$ cat src/rtl/i2c_slave_rx.sv
// I2C write-only slave receiver.
// Decodes START/STOP, matches a 7-bit address and loads a sub-address pointer
// from the first data byte. Each following byte becomes a single-cycle register
// write at an auto-incrementing address. Reads are NAKed, and the block then
// ignores the bus.
module i2c_slave_rx #(
  parameter logic [6:0] I2C_ADDR    = 7'h70,
  parameter int         SYNC_STAGES = 2     // must be >= 2
) (
  input  logic       clk,
  input  logic       rst_n,
  input  logic       scl_in,
  input  logic       sda_in,
  output logic       sda_oe,
  output logic       wr_en,
  output logic [7:0] wr_addr,
  output logic [7:0] wr_data,
  output logic       busy
);

  typedef enum logic [2:0] {
    IDLE, ADDR, ADDR_ACK, SUB, SUB_ACK, DATA, DATA_ACK, IGNORE
  } state_t;

  typedef struct packed {
    logic       en;
    logic [7:0] addr;
    logic [7:0] data;
  } wr_req_t;

  logic [SYNC_STAGES-1:0] scl_sync, sda_sync;
  logic                   scl_q, sda_q, scl_d, sda_d;
  logic                   start_c, stop_c, scl_rise, scl_fall;

  state_t     state, state_nxt;
  logic [2:0] bit_cnt, bit_cnt_nxt;
  logic [7:0] shreg, shreg_nxt, ptr, ptr_nxt, byte_in;
  logic       oe_q, oe_nxt, busy_q, busy_nxt;
  wr_req_t    wr_q, wr_nxt;

  assign scl_q = scl_sync[SYNC_STAGES-1];
  assign sda_q = sda_sync[SYNC_STAGES-1];

  // Synchronise the pad inputs. Keep a one-cycle-old copy for edge detection.
  // The preset to 1 matches an idle bus, so reset release shows no false edges.
  always_ff @(posedge clk or negedge rst_n) begin
    if (!rst_n) begin
      scl_sync <= '1;
      sda_sync <= '1;
      scl_d    <= 1'b1;
      sda_d    <= 1'b1;
    end else begin
      scl_sync <= {scl_sync[SYNC_STAGES-2:0], scl_in};
      sda_sync <= {sda_sync[SYNC_STAGES-2:0], sda_in};
      scl_d    <= scl_q;
      sda_d    <= sda_q;
    end
  end

  // Bus conditions. START/STOP need only SCL high now. If SCL rises in the
  // same cycle as SDA moves, the START/STOP wins and no bit is sampled.
  assign start_c  = scl_q & sda_d & ~sda_q;
  assign stop_c   = scl_q & ~sda_d & sda_q;
  assign scl_rise = scl_q & ~scl_d;
  assign scl_fall = ~scl_q & scl_d;
  assign byte_in  = {shreg[6:0], sda_q};

  // Register all FSM state and outputs.
  // SDA is released asynchronously on reset.
  always_ff @(posedge clk or negedge rst_n) begin
    if (!rst_n) begin
      state   <= IDLE;
      bit_cnt <= '0;
      shreg   <= '0;
      ptr     <= '0;
      oe_q    <= 1'b0;
      busy_q  <= 1'b0;
      wr_q    <= '0;
    end else begin
      state   <= state_nxt;
      bit_cnt <= bit_cnt_nxt;
      shreg   <= shreg_nxt;
      ptr     <= ptr_nxt;
      oe_q    <= oe_nxt;
      busy_q  <= busy_nxt;
      wr_q    <= wr_nxt;
    end
  end

  // Next-state logic: bit shifting, byte decode, and the ACK window.
  // The ACK window runs from the falling edge after bit 8
  // to the falling edge after bit 9.
  always_comb begin
    state_nxt   = state;
    bit_cnt_nxt = bit_cnt;
    shreg_nxt   = shreg;
    ptr_nxt     = ptr;
    oe_nxt      = oe_q;
    busy_nxt    = busy_q;
    wr_nxt      = wr_q;
    wr_nxt.en   = 1'b0;

    if (stop_c) begin
      state_nxt   = IDLE;
      bit_cnt_nxt = '0;
      oe_nxt      = 1'b0;
      busy_nxt    = 1'b0;
    end else if (start_c) begin
      // Any partial byte in flight is simply dropped here.
      state_nxt   = ADDR;
      bit_cnt_nxt = '0;
      oe_nxt      = 1'b0;
    end else begin
      case (state)
        ADDR, SUB, DATA: begin
          if (scl_rise) begin
            shreg_nxt   = byte_in;
            bit_cnt_nxt = bit_cnt + 3'd1;
            if (bit_cnt == 3'd7) begin
              if (state == ADDR) begin
                if (byte_in[7:1] == I2C_ADDR && !byte_in[0]) begin
                  state_nxt = ADDR_ACK;
                  busy_nxt  = 1'b1;
                end else begin
                  state_nxt = IGNORE;
                  busy_nxt  = 1'b0;
                  oe_nxt    = 1'b0;
                end
              end else if (state == SUB) begin
                ptr_nxt   = byte_in;
                state_nxt = SUB_ACK;
              end else begin
                state_nxt = DATA_ACK;
              end
            end
          end
        end
        ADDR_ACK, SUB_ACK, DATA_ACK: begin
          if (scl_fall) begin
            if (!oe_q) begin
              oe_nxt = 1'b1;
              if (state == DATA_ACK) begin
                wr_nxt.en   = 1'b1;
                wr_nxt.addr = ptr;
                wr_nxt.data = shreg;
                ptr_nxt     = ptr + 8'd1;
              end
            end else begin
              oe_nxt      = 1'b0;
              bit_cnt_nxt = '0;
              state_nxt   = (state == ADDR_ACK) ? SUB : DATA;
            end
          end
        end
        IGNORE:  oe_nxt = 1'b0;
        default: ;
      endcase
    end
  end

  assign sda_oe  = oe_q;
  assign busy    = busy_q;
  assign wr_en   = wr_q.en;
  assign wr_addr = wr_q.addr;
  assign wr_data = wr_q.data;

endmodule

$ cat config.mk
export PLATFORM = asap7
export DESIGN_NAME = i2c_slave_rx
export DESIGN_NICKNAME = d
export VERILOG_FILES = /design/src/rtl/i2c_slave_rx.sv
export SDC_FILE = /design/constraint.sdc
export NUM_CORES = 1
export LEC_CHECK = 0
export BUFFER_PORTS_ARGS = -buffer_cell BUFx3_ASAP7_75t_R
export CAP_MARGIN = 25
export CORE_MARGIN = 2
export CORE_UTILIZATION = 55
export CORNER = WC
export CTS_CLUSTER_DIAMETER = 20
export DETAILED_ROUTE_END_ITERATION = 10
export GPL_TIMING_DRIVEN = 0
export PLACE_DENSITY = 0.76
export SKIP_LAST_GASP = 1
export SLEW_MARGIN = 30
export SYNTH_ARGS = -nofsm -noshare
export SYNTH_HDL_FRONTEND = slang
export SYNTH_SLANG_ARGS = --single-unit
export TNS_END_PERCENT = 1
$ cat constraint.sdc
# times in ps, capacitances in fF
create_clock -name clk -period 720 [get_ports clk]
set_clock_uncertainty 5 [all_clocks]
set_input_delay 216 -clock clk [delete_from_list [all_inputs] [get_ports clk]]
set_output_delay 216 -clock clk [all_outputs]
set_load 1 [all_outputs]
# Word-level counts from Yosys, hierarchy flattened
# Index checks and enable logic that the tools add are counted.
[word_totals]
wordCells = 116
output_inout_bits = 19
ff_bits = 47
[classes]
n_addsub = 2
bitwise_logic = 13
muxes = 47
n_reduce_logical = 18
n_eq_ne = 23
[op_table]
columns = ["cell", "n"]
rows = [
  ["$mux 17", 6],
  ["$mux 8", 7],
  ["$mux 3", 14],
  ["$ne 4x4->1 const B", 6],
  ["$pmux 8 s2", 1],
  ["$eq 3x3->1 const B", 5],
  ["$mux 1", 15],
  ["$ne 2x2->1 const B", 7],
  ["$pmux 3 s2", 2],
  ["$reduce_and 6->1", 2],
  ["$reduce_and 10->1", 1],
  ["$reduce_and 5->1", 2],
  ["$reduce_bool 2->1", 5],
  ["$add 8x1->8 const B", 1],
  ["$reduce_and 4->1", 2],
  ["$eq 7x7->1 const B", 1],
  ["$not 1->1", 7],
  ["$and 1x1->1", 6],
  ["$eq 3x2->1 const B", 2],
  ["$reduce_or 3->1", 2],
  ["$reduce_bool 5->1", 1],
  ["$reduce_bool 4->1", 1],
  ["$add 3x1->3 const B", 1],
  ["$eq 3x1->1 const B", 1],
  ["other kinds (5)", 5],
]

# Logic depth before layout (Yosys ltp)
# Gate-level depths: netlist of the first run.
[logic_depth]
ltp_word = 9
mapped_depth = 7
mapped_depth_nobuf = 5

# Least setup slack after synthesis of the first run
# No wires, ideal clock.
[synth_path]
path_type = "flip-flop to flip-flop"
startpoint = "reg state[2]"
endpoint = "reg ptr[0]"
n_path_buf = 2
arrival_time_ps = 368.0
path_slack_ps = 307.2
setup_time_ps = 39.8
stages_incl_launch_ff = 8
path_cell_list = "DFFASRHQNx1 -> BUFx6f -> NOR2x1 -> AOI211x1 -> OR4x1 -> BUFx6f -> OR3x1 -> AOI22x1"
[synth_between]
elab_chain_len = 4
elab_cells_between_ends = 18
cone_classes = "eq/ne (13); mux (1); reduce/logical (4)"
[synth_lines]
columns = ["item", "line", "rtl"]
rows = [
  ["start, declared", "35", "state_t state, state_nxt;"],
  ["start signal, assigned", "80", "state <= state_nxt;"],
  ["$eq 3x3->1, or another cell as far along", "114, 142", ""],
  ["$reduce_or 3->1", "114", "case (state)"],
  ["$ne 2x2->1 (no line) or $reduce_bool 2->1 (tied branches)", "n/a", ""],
  ["$reduce_and 10->1 (no line)", "n/a", ""],
  ["end signal, assigned", "83", "ptr <= ptr_nxt;"],
  ["end, declared", "37", "logic [7:0] shreg, shreg_nxt, ptr, ptr_nxt, byte_in;"],
]
# Several ways; a longest one is shown, not always the timed one.
# A chain may end at the register's enable or synchronous reset.

# Worst setup path after layout of the first run
[layout_path]
startpoint = "reg oe_q, in the netlist sda_oe"
endpoint = "out sda_oe"
[layout_lines]
columns = ["item", "line", "rtl"]
rows = [
  ["start, declared", "38", "logic oe_q, oe_nxt, busy_q, busy_nxt;"],
  ["start signal, assigned", "84", "oe_q <= oe_nxt;"],
  ["end, declared", "14", "output logic sda_oe,"],
]
# No word-level cell between the ends.

==> metrics, run 1 <==
Max-slew headroom 62.8%; cell taking the most area after synthesis DFFASRHQNx1; Vias per Instance 6.35; register area share after synthesis 47.6%; Final period util 68.7%; clk root buf BUFx2; mapped cell area 37.4 um^2; DPL Wire Length 474 um; RSZ-0062 raised after global routing false; Post-DRT Antenna Nets 0; Setup TNS Final 0 ps; crit-path max FO 4; worst-case clock buffer depth 2; All-Layer GR Usage 5.27%; total power 0.000289 W; Hold Path Class reg2reg; most frequent cells in the layout DFFASRHQNx1, TIEHIx1, INVx1; largest cells by area after synthesis DFFASRHQNx1, OA21x2, NAND2x1; area delta synth->final 18.2%; Pre-antenna DRT Iters 3; post-synthesis adder-cell area fraction 0%; synthesized area per cell 0.147 um^2; crit path launch type flop; crit end category primary output; largest net degree at the start of global routing 48; classification of the worst setup path reg2out; share of cells above drive strength 1 33.0%; GRT overflow 0; initial core utilization 58.6%; Max Cap Viol 0; # DRC 0; CP Data Required Time 499 ps; XOR/XNOR Fraction of Synth Area 0.428%; I/O pins 23; maximum vdd drop 1430 uV; Synth Instances 255; Total Wirelength 635 um; gpl congestion 0.582; DIE HEIGHT 12.3 um; crit path from sda_oe; main combinational cell family by area after synthesis compound AO/OA/AOI/OAI gates; status finished clean; H-tree level count 2; core box area 63.8 um^2; n_diodes 0; critical path endpoint sda_oe; simple-gate share of the synthesized area 21.1%; most used flip-flop cell after synthesis DFFASRHQNx1; synthesis-stage register bit count 47; R2R Setup Slk 246 ps; port buffer count 22; Hold-fix buffers, CTS 0; number of global-route vias before repair 2233; first-iteration detailed-routing DRC count 90; CTS clk-pin slew, worst paths 63 ps; Nets 336; Critical Path AT 274 ps; WL per Instance 1.62 um; Final Setup Violations 0; Fmax 2020 MHz; Post-CTS Setup Inserts 0; Clock Latency Late Sink 83 ps; FFs w/ async S/R, synth 100%; num rows 29; Pins Over Slew Limit 0; Compound-Gate Fraction of Synth Area 22.7%; die width 12.3 um; die area 150 um^2; min Tclk post-route 495 ps; Crit Reg-Reg Endpoint ptr[0]; CTS Buf Count 5; first-pass GRT wire length 1050 um; Worst Reg2Reg Path Length in Cells 5; pwr/cell area 6520 nW/um^2; slew at the pin closest to its max-slew limit 119 ps; launching point of the worst reg2reg path sda_sync[1]; TritonCTS clock tree built; worst hold start sda_sync[0]; Yosys cell types 34; vias 2483; Yosys top cell area share 47.6%; Final Hold Violating Endpoints 0; # resized after CTS 0; leak pwr 414 nW; Syn. warnings 1; clk sinks 47
==> flip-flops by register name (all words and copies together), names as in the netlist <==
name      cells
wr_data       8
wr_en         1
bit_cnt       3
scl_d         1
state         3
sda_sync      2
sda_oe        1
shreg         8
ptr           8
wr_addr       8
scl_sync      2
busy          1
sda_d         1
==> cells by family (layout without fill, tap and decap cells) <==
kind of cell,after synthesis,in the layout
other,1,47
and+or+nand+nor,82,82
buffers and inverters,51,83
DFF,47,47
AOI/OAI and AO/OA,73,73
xor gates and xnor gates,1,1
==> critical path: stages (launching register included) <==
cell	delay, ps
DFFASRHQNx1	124
INVx1	34
BUFx3	33
==> power by group <==
part           internal, W  leakage [nW]  switching (W)
combinational    0.0000801           295      0.0000741
clock            0.0000111          10.7      0.0000187
sequential       0.0000853           109      0.0000187
total             0.000177           414       0.000112
==> layer usage <==
metal  global-route usage (%)  wire, um
M6                          0         0
M5                      0.981         7
M2                       12.7       262
M3                       9.96       300
M4                       2.04        64
M7                          0         0
==> cells in the mapped netlist (2+ instances only) <==
cell / n
OR4x1: 6
OA21x2: 34
AND2x2: 8
AO21x2: 4
AO21x1: 6
OR2x2: 3
AO22x1: 5
NAND2x1: 26
OA211x2: 4
AND4x1: 2
AND3x1: 6
OAI21x1: 5
OR3x1: 14
AO211x2: 2
AOI21x1: 5
NOR2x1: 8
AO32x1: 2
NOR3x1: 3
AOI22x1: 2
INVx1: 35
BUFx6f: 4
BUFx2: 10
OA31x2: 3
DFFASRHQNx1: 47
OR5x1: 2
==> cell type report <==
| type | instances | area [um^2] |
|---|---|---|
| multi-input cells | 156 | 16.6 |
| tie cells | 47 | 2.06 |
| flip-flops and latches | 47 | 17.8 |
| clock inverters | 1 | 0.102 |
| fillers | 371 | 19.6 |
| repair buffers | 24 | 2.39 |
| inverters | 36 | 1.59 |
| clock buffers | 7 | 0.612 |
| well taps | 58 | 1.69 |
| plain buffers | 15 | 1.40 |
==> how the worst min path moves through the flow <==
stage | endpoint | slack, ps | cells past startpoint
2_1_floorplan | scl_sync[1] | 62 | 1
3_3_place_gp | sda_sync[1] | 62 | 1
3_5_place_dp | sda_sync[1] | 64 | 1
4_1_cts | sda_sync[1] | 61 | 1
5_1_grt | sda_sync[1] | 64 | 1
6_report | sda_sync[1] | 61 | 1
==> through the flow <==
step | cell area [um^2] | hold slack, ps | cells | worst slack [ps] | utilization (%)
4_1_cts | 43.8 | 61.4 | 389 | 221 | 68.6
2_1_floorplan | 39.5 | 62.2 | 301 | 307 | -
5_1_grt | 44.3 | 64.3 | 391 | 207 | 69.3
3_3_place_gp | 43.1 | 62.3 | 381 | 262 | 67.5
6_report | 44.3 | 61.3 | 391 | 225 | 69.3
3_5_place_dp | 43.1 | 63.6 | 381 | 261 | 67.5
Note: power is estimated with default switching activity, not from simulation.
==> run 2: changes to the inputs <==
==> constraint.sdc (replaced) <==
# times in ps, capacitances in fF
create_clock -name clk -period 470 [get_ports clk]
set_clock_uncertainty 5 [all_clocks]
set_input_delay 141 -clock clk [delete_from_list [all_inputs] [get_ports clk]]
set_output_delay 141 -clock clk [all_outputs]
set_load 1 [all_outputs]
==> metrics, run 2 (same netlist as run 1, synthesis figures left out) <==
status finished clean; min Tclk post-route 452 ps; Fmax 2210 MHz; total power 0.000442 W (+53%); n_diodes 0 (unchanged); vias 2483 (unchanged); worst-case clock buffer depth 2 (unchanged); leak pwr 415 nW (about the same); crit-path cells XNOR2x2, NOR2x1, OR3x2, NOR2x2, AO21x2; Total Wirelength 633 um (-0.31%); classification of the worst setup path reg2reg; All-Layer GR Usage 5.27% (unchanged); GRT overflow 0 (unchanged); Post-DRT Antenna Nets 0 (unchanged); TritonCTS clock tree built; share of cells above drive strength 1 33.3% (+0.30 points); H-tree level count 2 (unchanged); Pre-antenna DRT Iters 3 (unchanged); initial core utilization 58.6% (unchanged); critical path's slowest cell DFFASRHQNx1; DPL Wire Length 474 um (unchanged); CTS clk-pin slew, worst paths 64 ps (about the same); crit end category flop; die width 12.3 um (unchanged); crit-path max FO 9 (+5); clk sinks 47 (unchanged); Clock Latency Late Sink 83 ps (about the same); Post-Place Worst Slack 11.3 ps (-250 ps); Final Setup Violations 0 (unchanged); Nets 336 (unchanged); maximum vdd drop 2220 uV (+55%); # DRC 0 (unchanged); Setup TNS Final 0 ps (unchanged); I/O pins 23 (unchanged); Vias per Instance 6.35 (unchanged); Max Cap Viol 0 (unchanged); pwr/cell area 9970 nW/um^2 (+53%); most frequent cells in the layout DFFASRHQNx1, TIEHIx1, INVx1; CP Data Required Time 521 ps (+22 ps); DIE HEIGHT 12.3 um (unchanged); crit-path max cell delay 134 ps (+10 ps); RSZ-0062 raised after global routing false; Max-slew headroom 63.3% (+0.42 points); CP Buf/Inv Count 0 (-2); core box area 63.8 um^2 (unchanged); Hold Path Class in2async; register area 17.8 um^2 (unchanged); CTS Buf Count 5 (unchanged); # resized after CTS 0 (unchanged); Pins Over Slew Limit 0 (unchanged); clk root buf BUFx2; Top delay family on crit path simple AND/OR/NAND/NOR gates; largest net degree at the start of global routing 48 (unchanged); number of global-route vias before repair 2233 (unchanged); Worst Slack Setup Final 17.6 ps (-208 ps); fillers 373 (+0.54%); Post-CTS Setup Inserts 0 (unchanged); first-pass GRT wire length 1050 um (unchanged); Final Hold Violating Endpoints 0 (unchanged); Critical Path AT 504 ps (+230 ps); crit path launch type flop; Final period util 96.2%; crit path from sda_sync[1]; first-iteration detailed-routing DRC count 112 (+24%); slew at the pin closest to its max-slew limit 118 ps (-1.33 ps); area delta synth->final 18.2% (about the same); num rows 29 (unchanged); area of the multi-input gates 16.6 um^2 (about the same); die area 150 um^2 (unchanged); Hold-fix buffers, CTS 0 (unchanged); port buffer count 22 (unchanged); gpl congestion 0.582 (unchanged); launching point of the worst reg2reg path sda_sync[1]; WL per Instance 1.62 um (-0.31%)
run 2: worst register-to-register path, delay by kind of cell, from the launching register on:
kind | cells | stage delay [ps]
flip-flops | 1 | 134
AO/OA/AOI/OAI | 1 | 40
XOR/XNOR | 1 | 61
AND/OR/NAND/NOR | 3 | 187
run 2: worst paths after layout:
path                               end  slack, ps  cells past startpoint
min                         wr_data[5]         39                      1
max in group asynchronous  sda_sync[1]        310                      2
max                             ptr[1]         18                      5
min reg2reg                sda_sync[1]         61                      1
min in group clk           sda_sync[0]         42                      1
max reg2reg                     ptr[1]         18                      5
run 2: final cells by class:
cell class	count	share of cell area (%)
flip-flops and latches	47	40.3
multi-input cells	156	37.5
repair buffers	24	5.40
tie cells	47	4.64
well taps	58	3.82
inverters	36	3.59
plain buffers	15	3.16
clock buffers	7	1.38
clock inverters	1	0.231
run 2: where the power goes:
part           switching (W)  internal, W  leakage (nW)
Clock              0.0000285    0.0000170          10.7
Combinational       0.000113     0.000123           295
Sequential         0.0000287     0.000131           109
Total               0.000170     0.000271           415
run 2: routing by layer:
metal / vias to the layer above / GRT usage (%) / wire (um)
M5: 0 / 0.981 / 8
M3: 114 / 9.96 / 302
M6: 0 / 0 / 0
M1: 964 / - / -
M7: - / 0 / 0
M2: 1392 / 12.7 / 257
M4: 13 / 2.04 / 64
run 2: per-stage QoR:
step           instance area (um^2)  std cells  util (%)  hold WS [ps]
3_3_place_gp                   43.1        381      67.5          62.3
6_report                       44.3        391      69.3          38.7
4_1_cts                        43.8        389      68.6          37.4
2_1_floorplan                  39.5        301         -          62.2
3_5_place_dp                   43.1        381      67.5          63.6
5_1_grt                        44.3        391      69.3          28.5
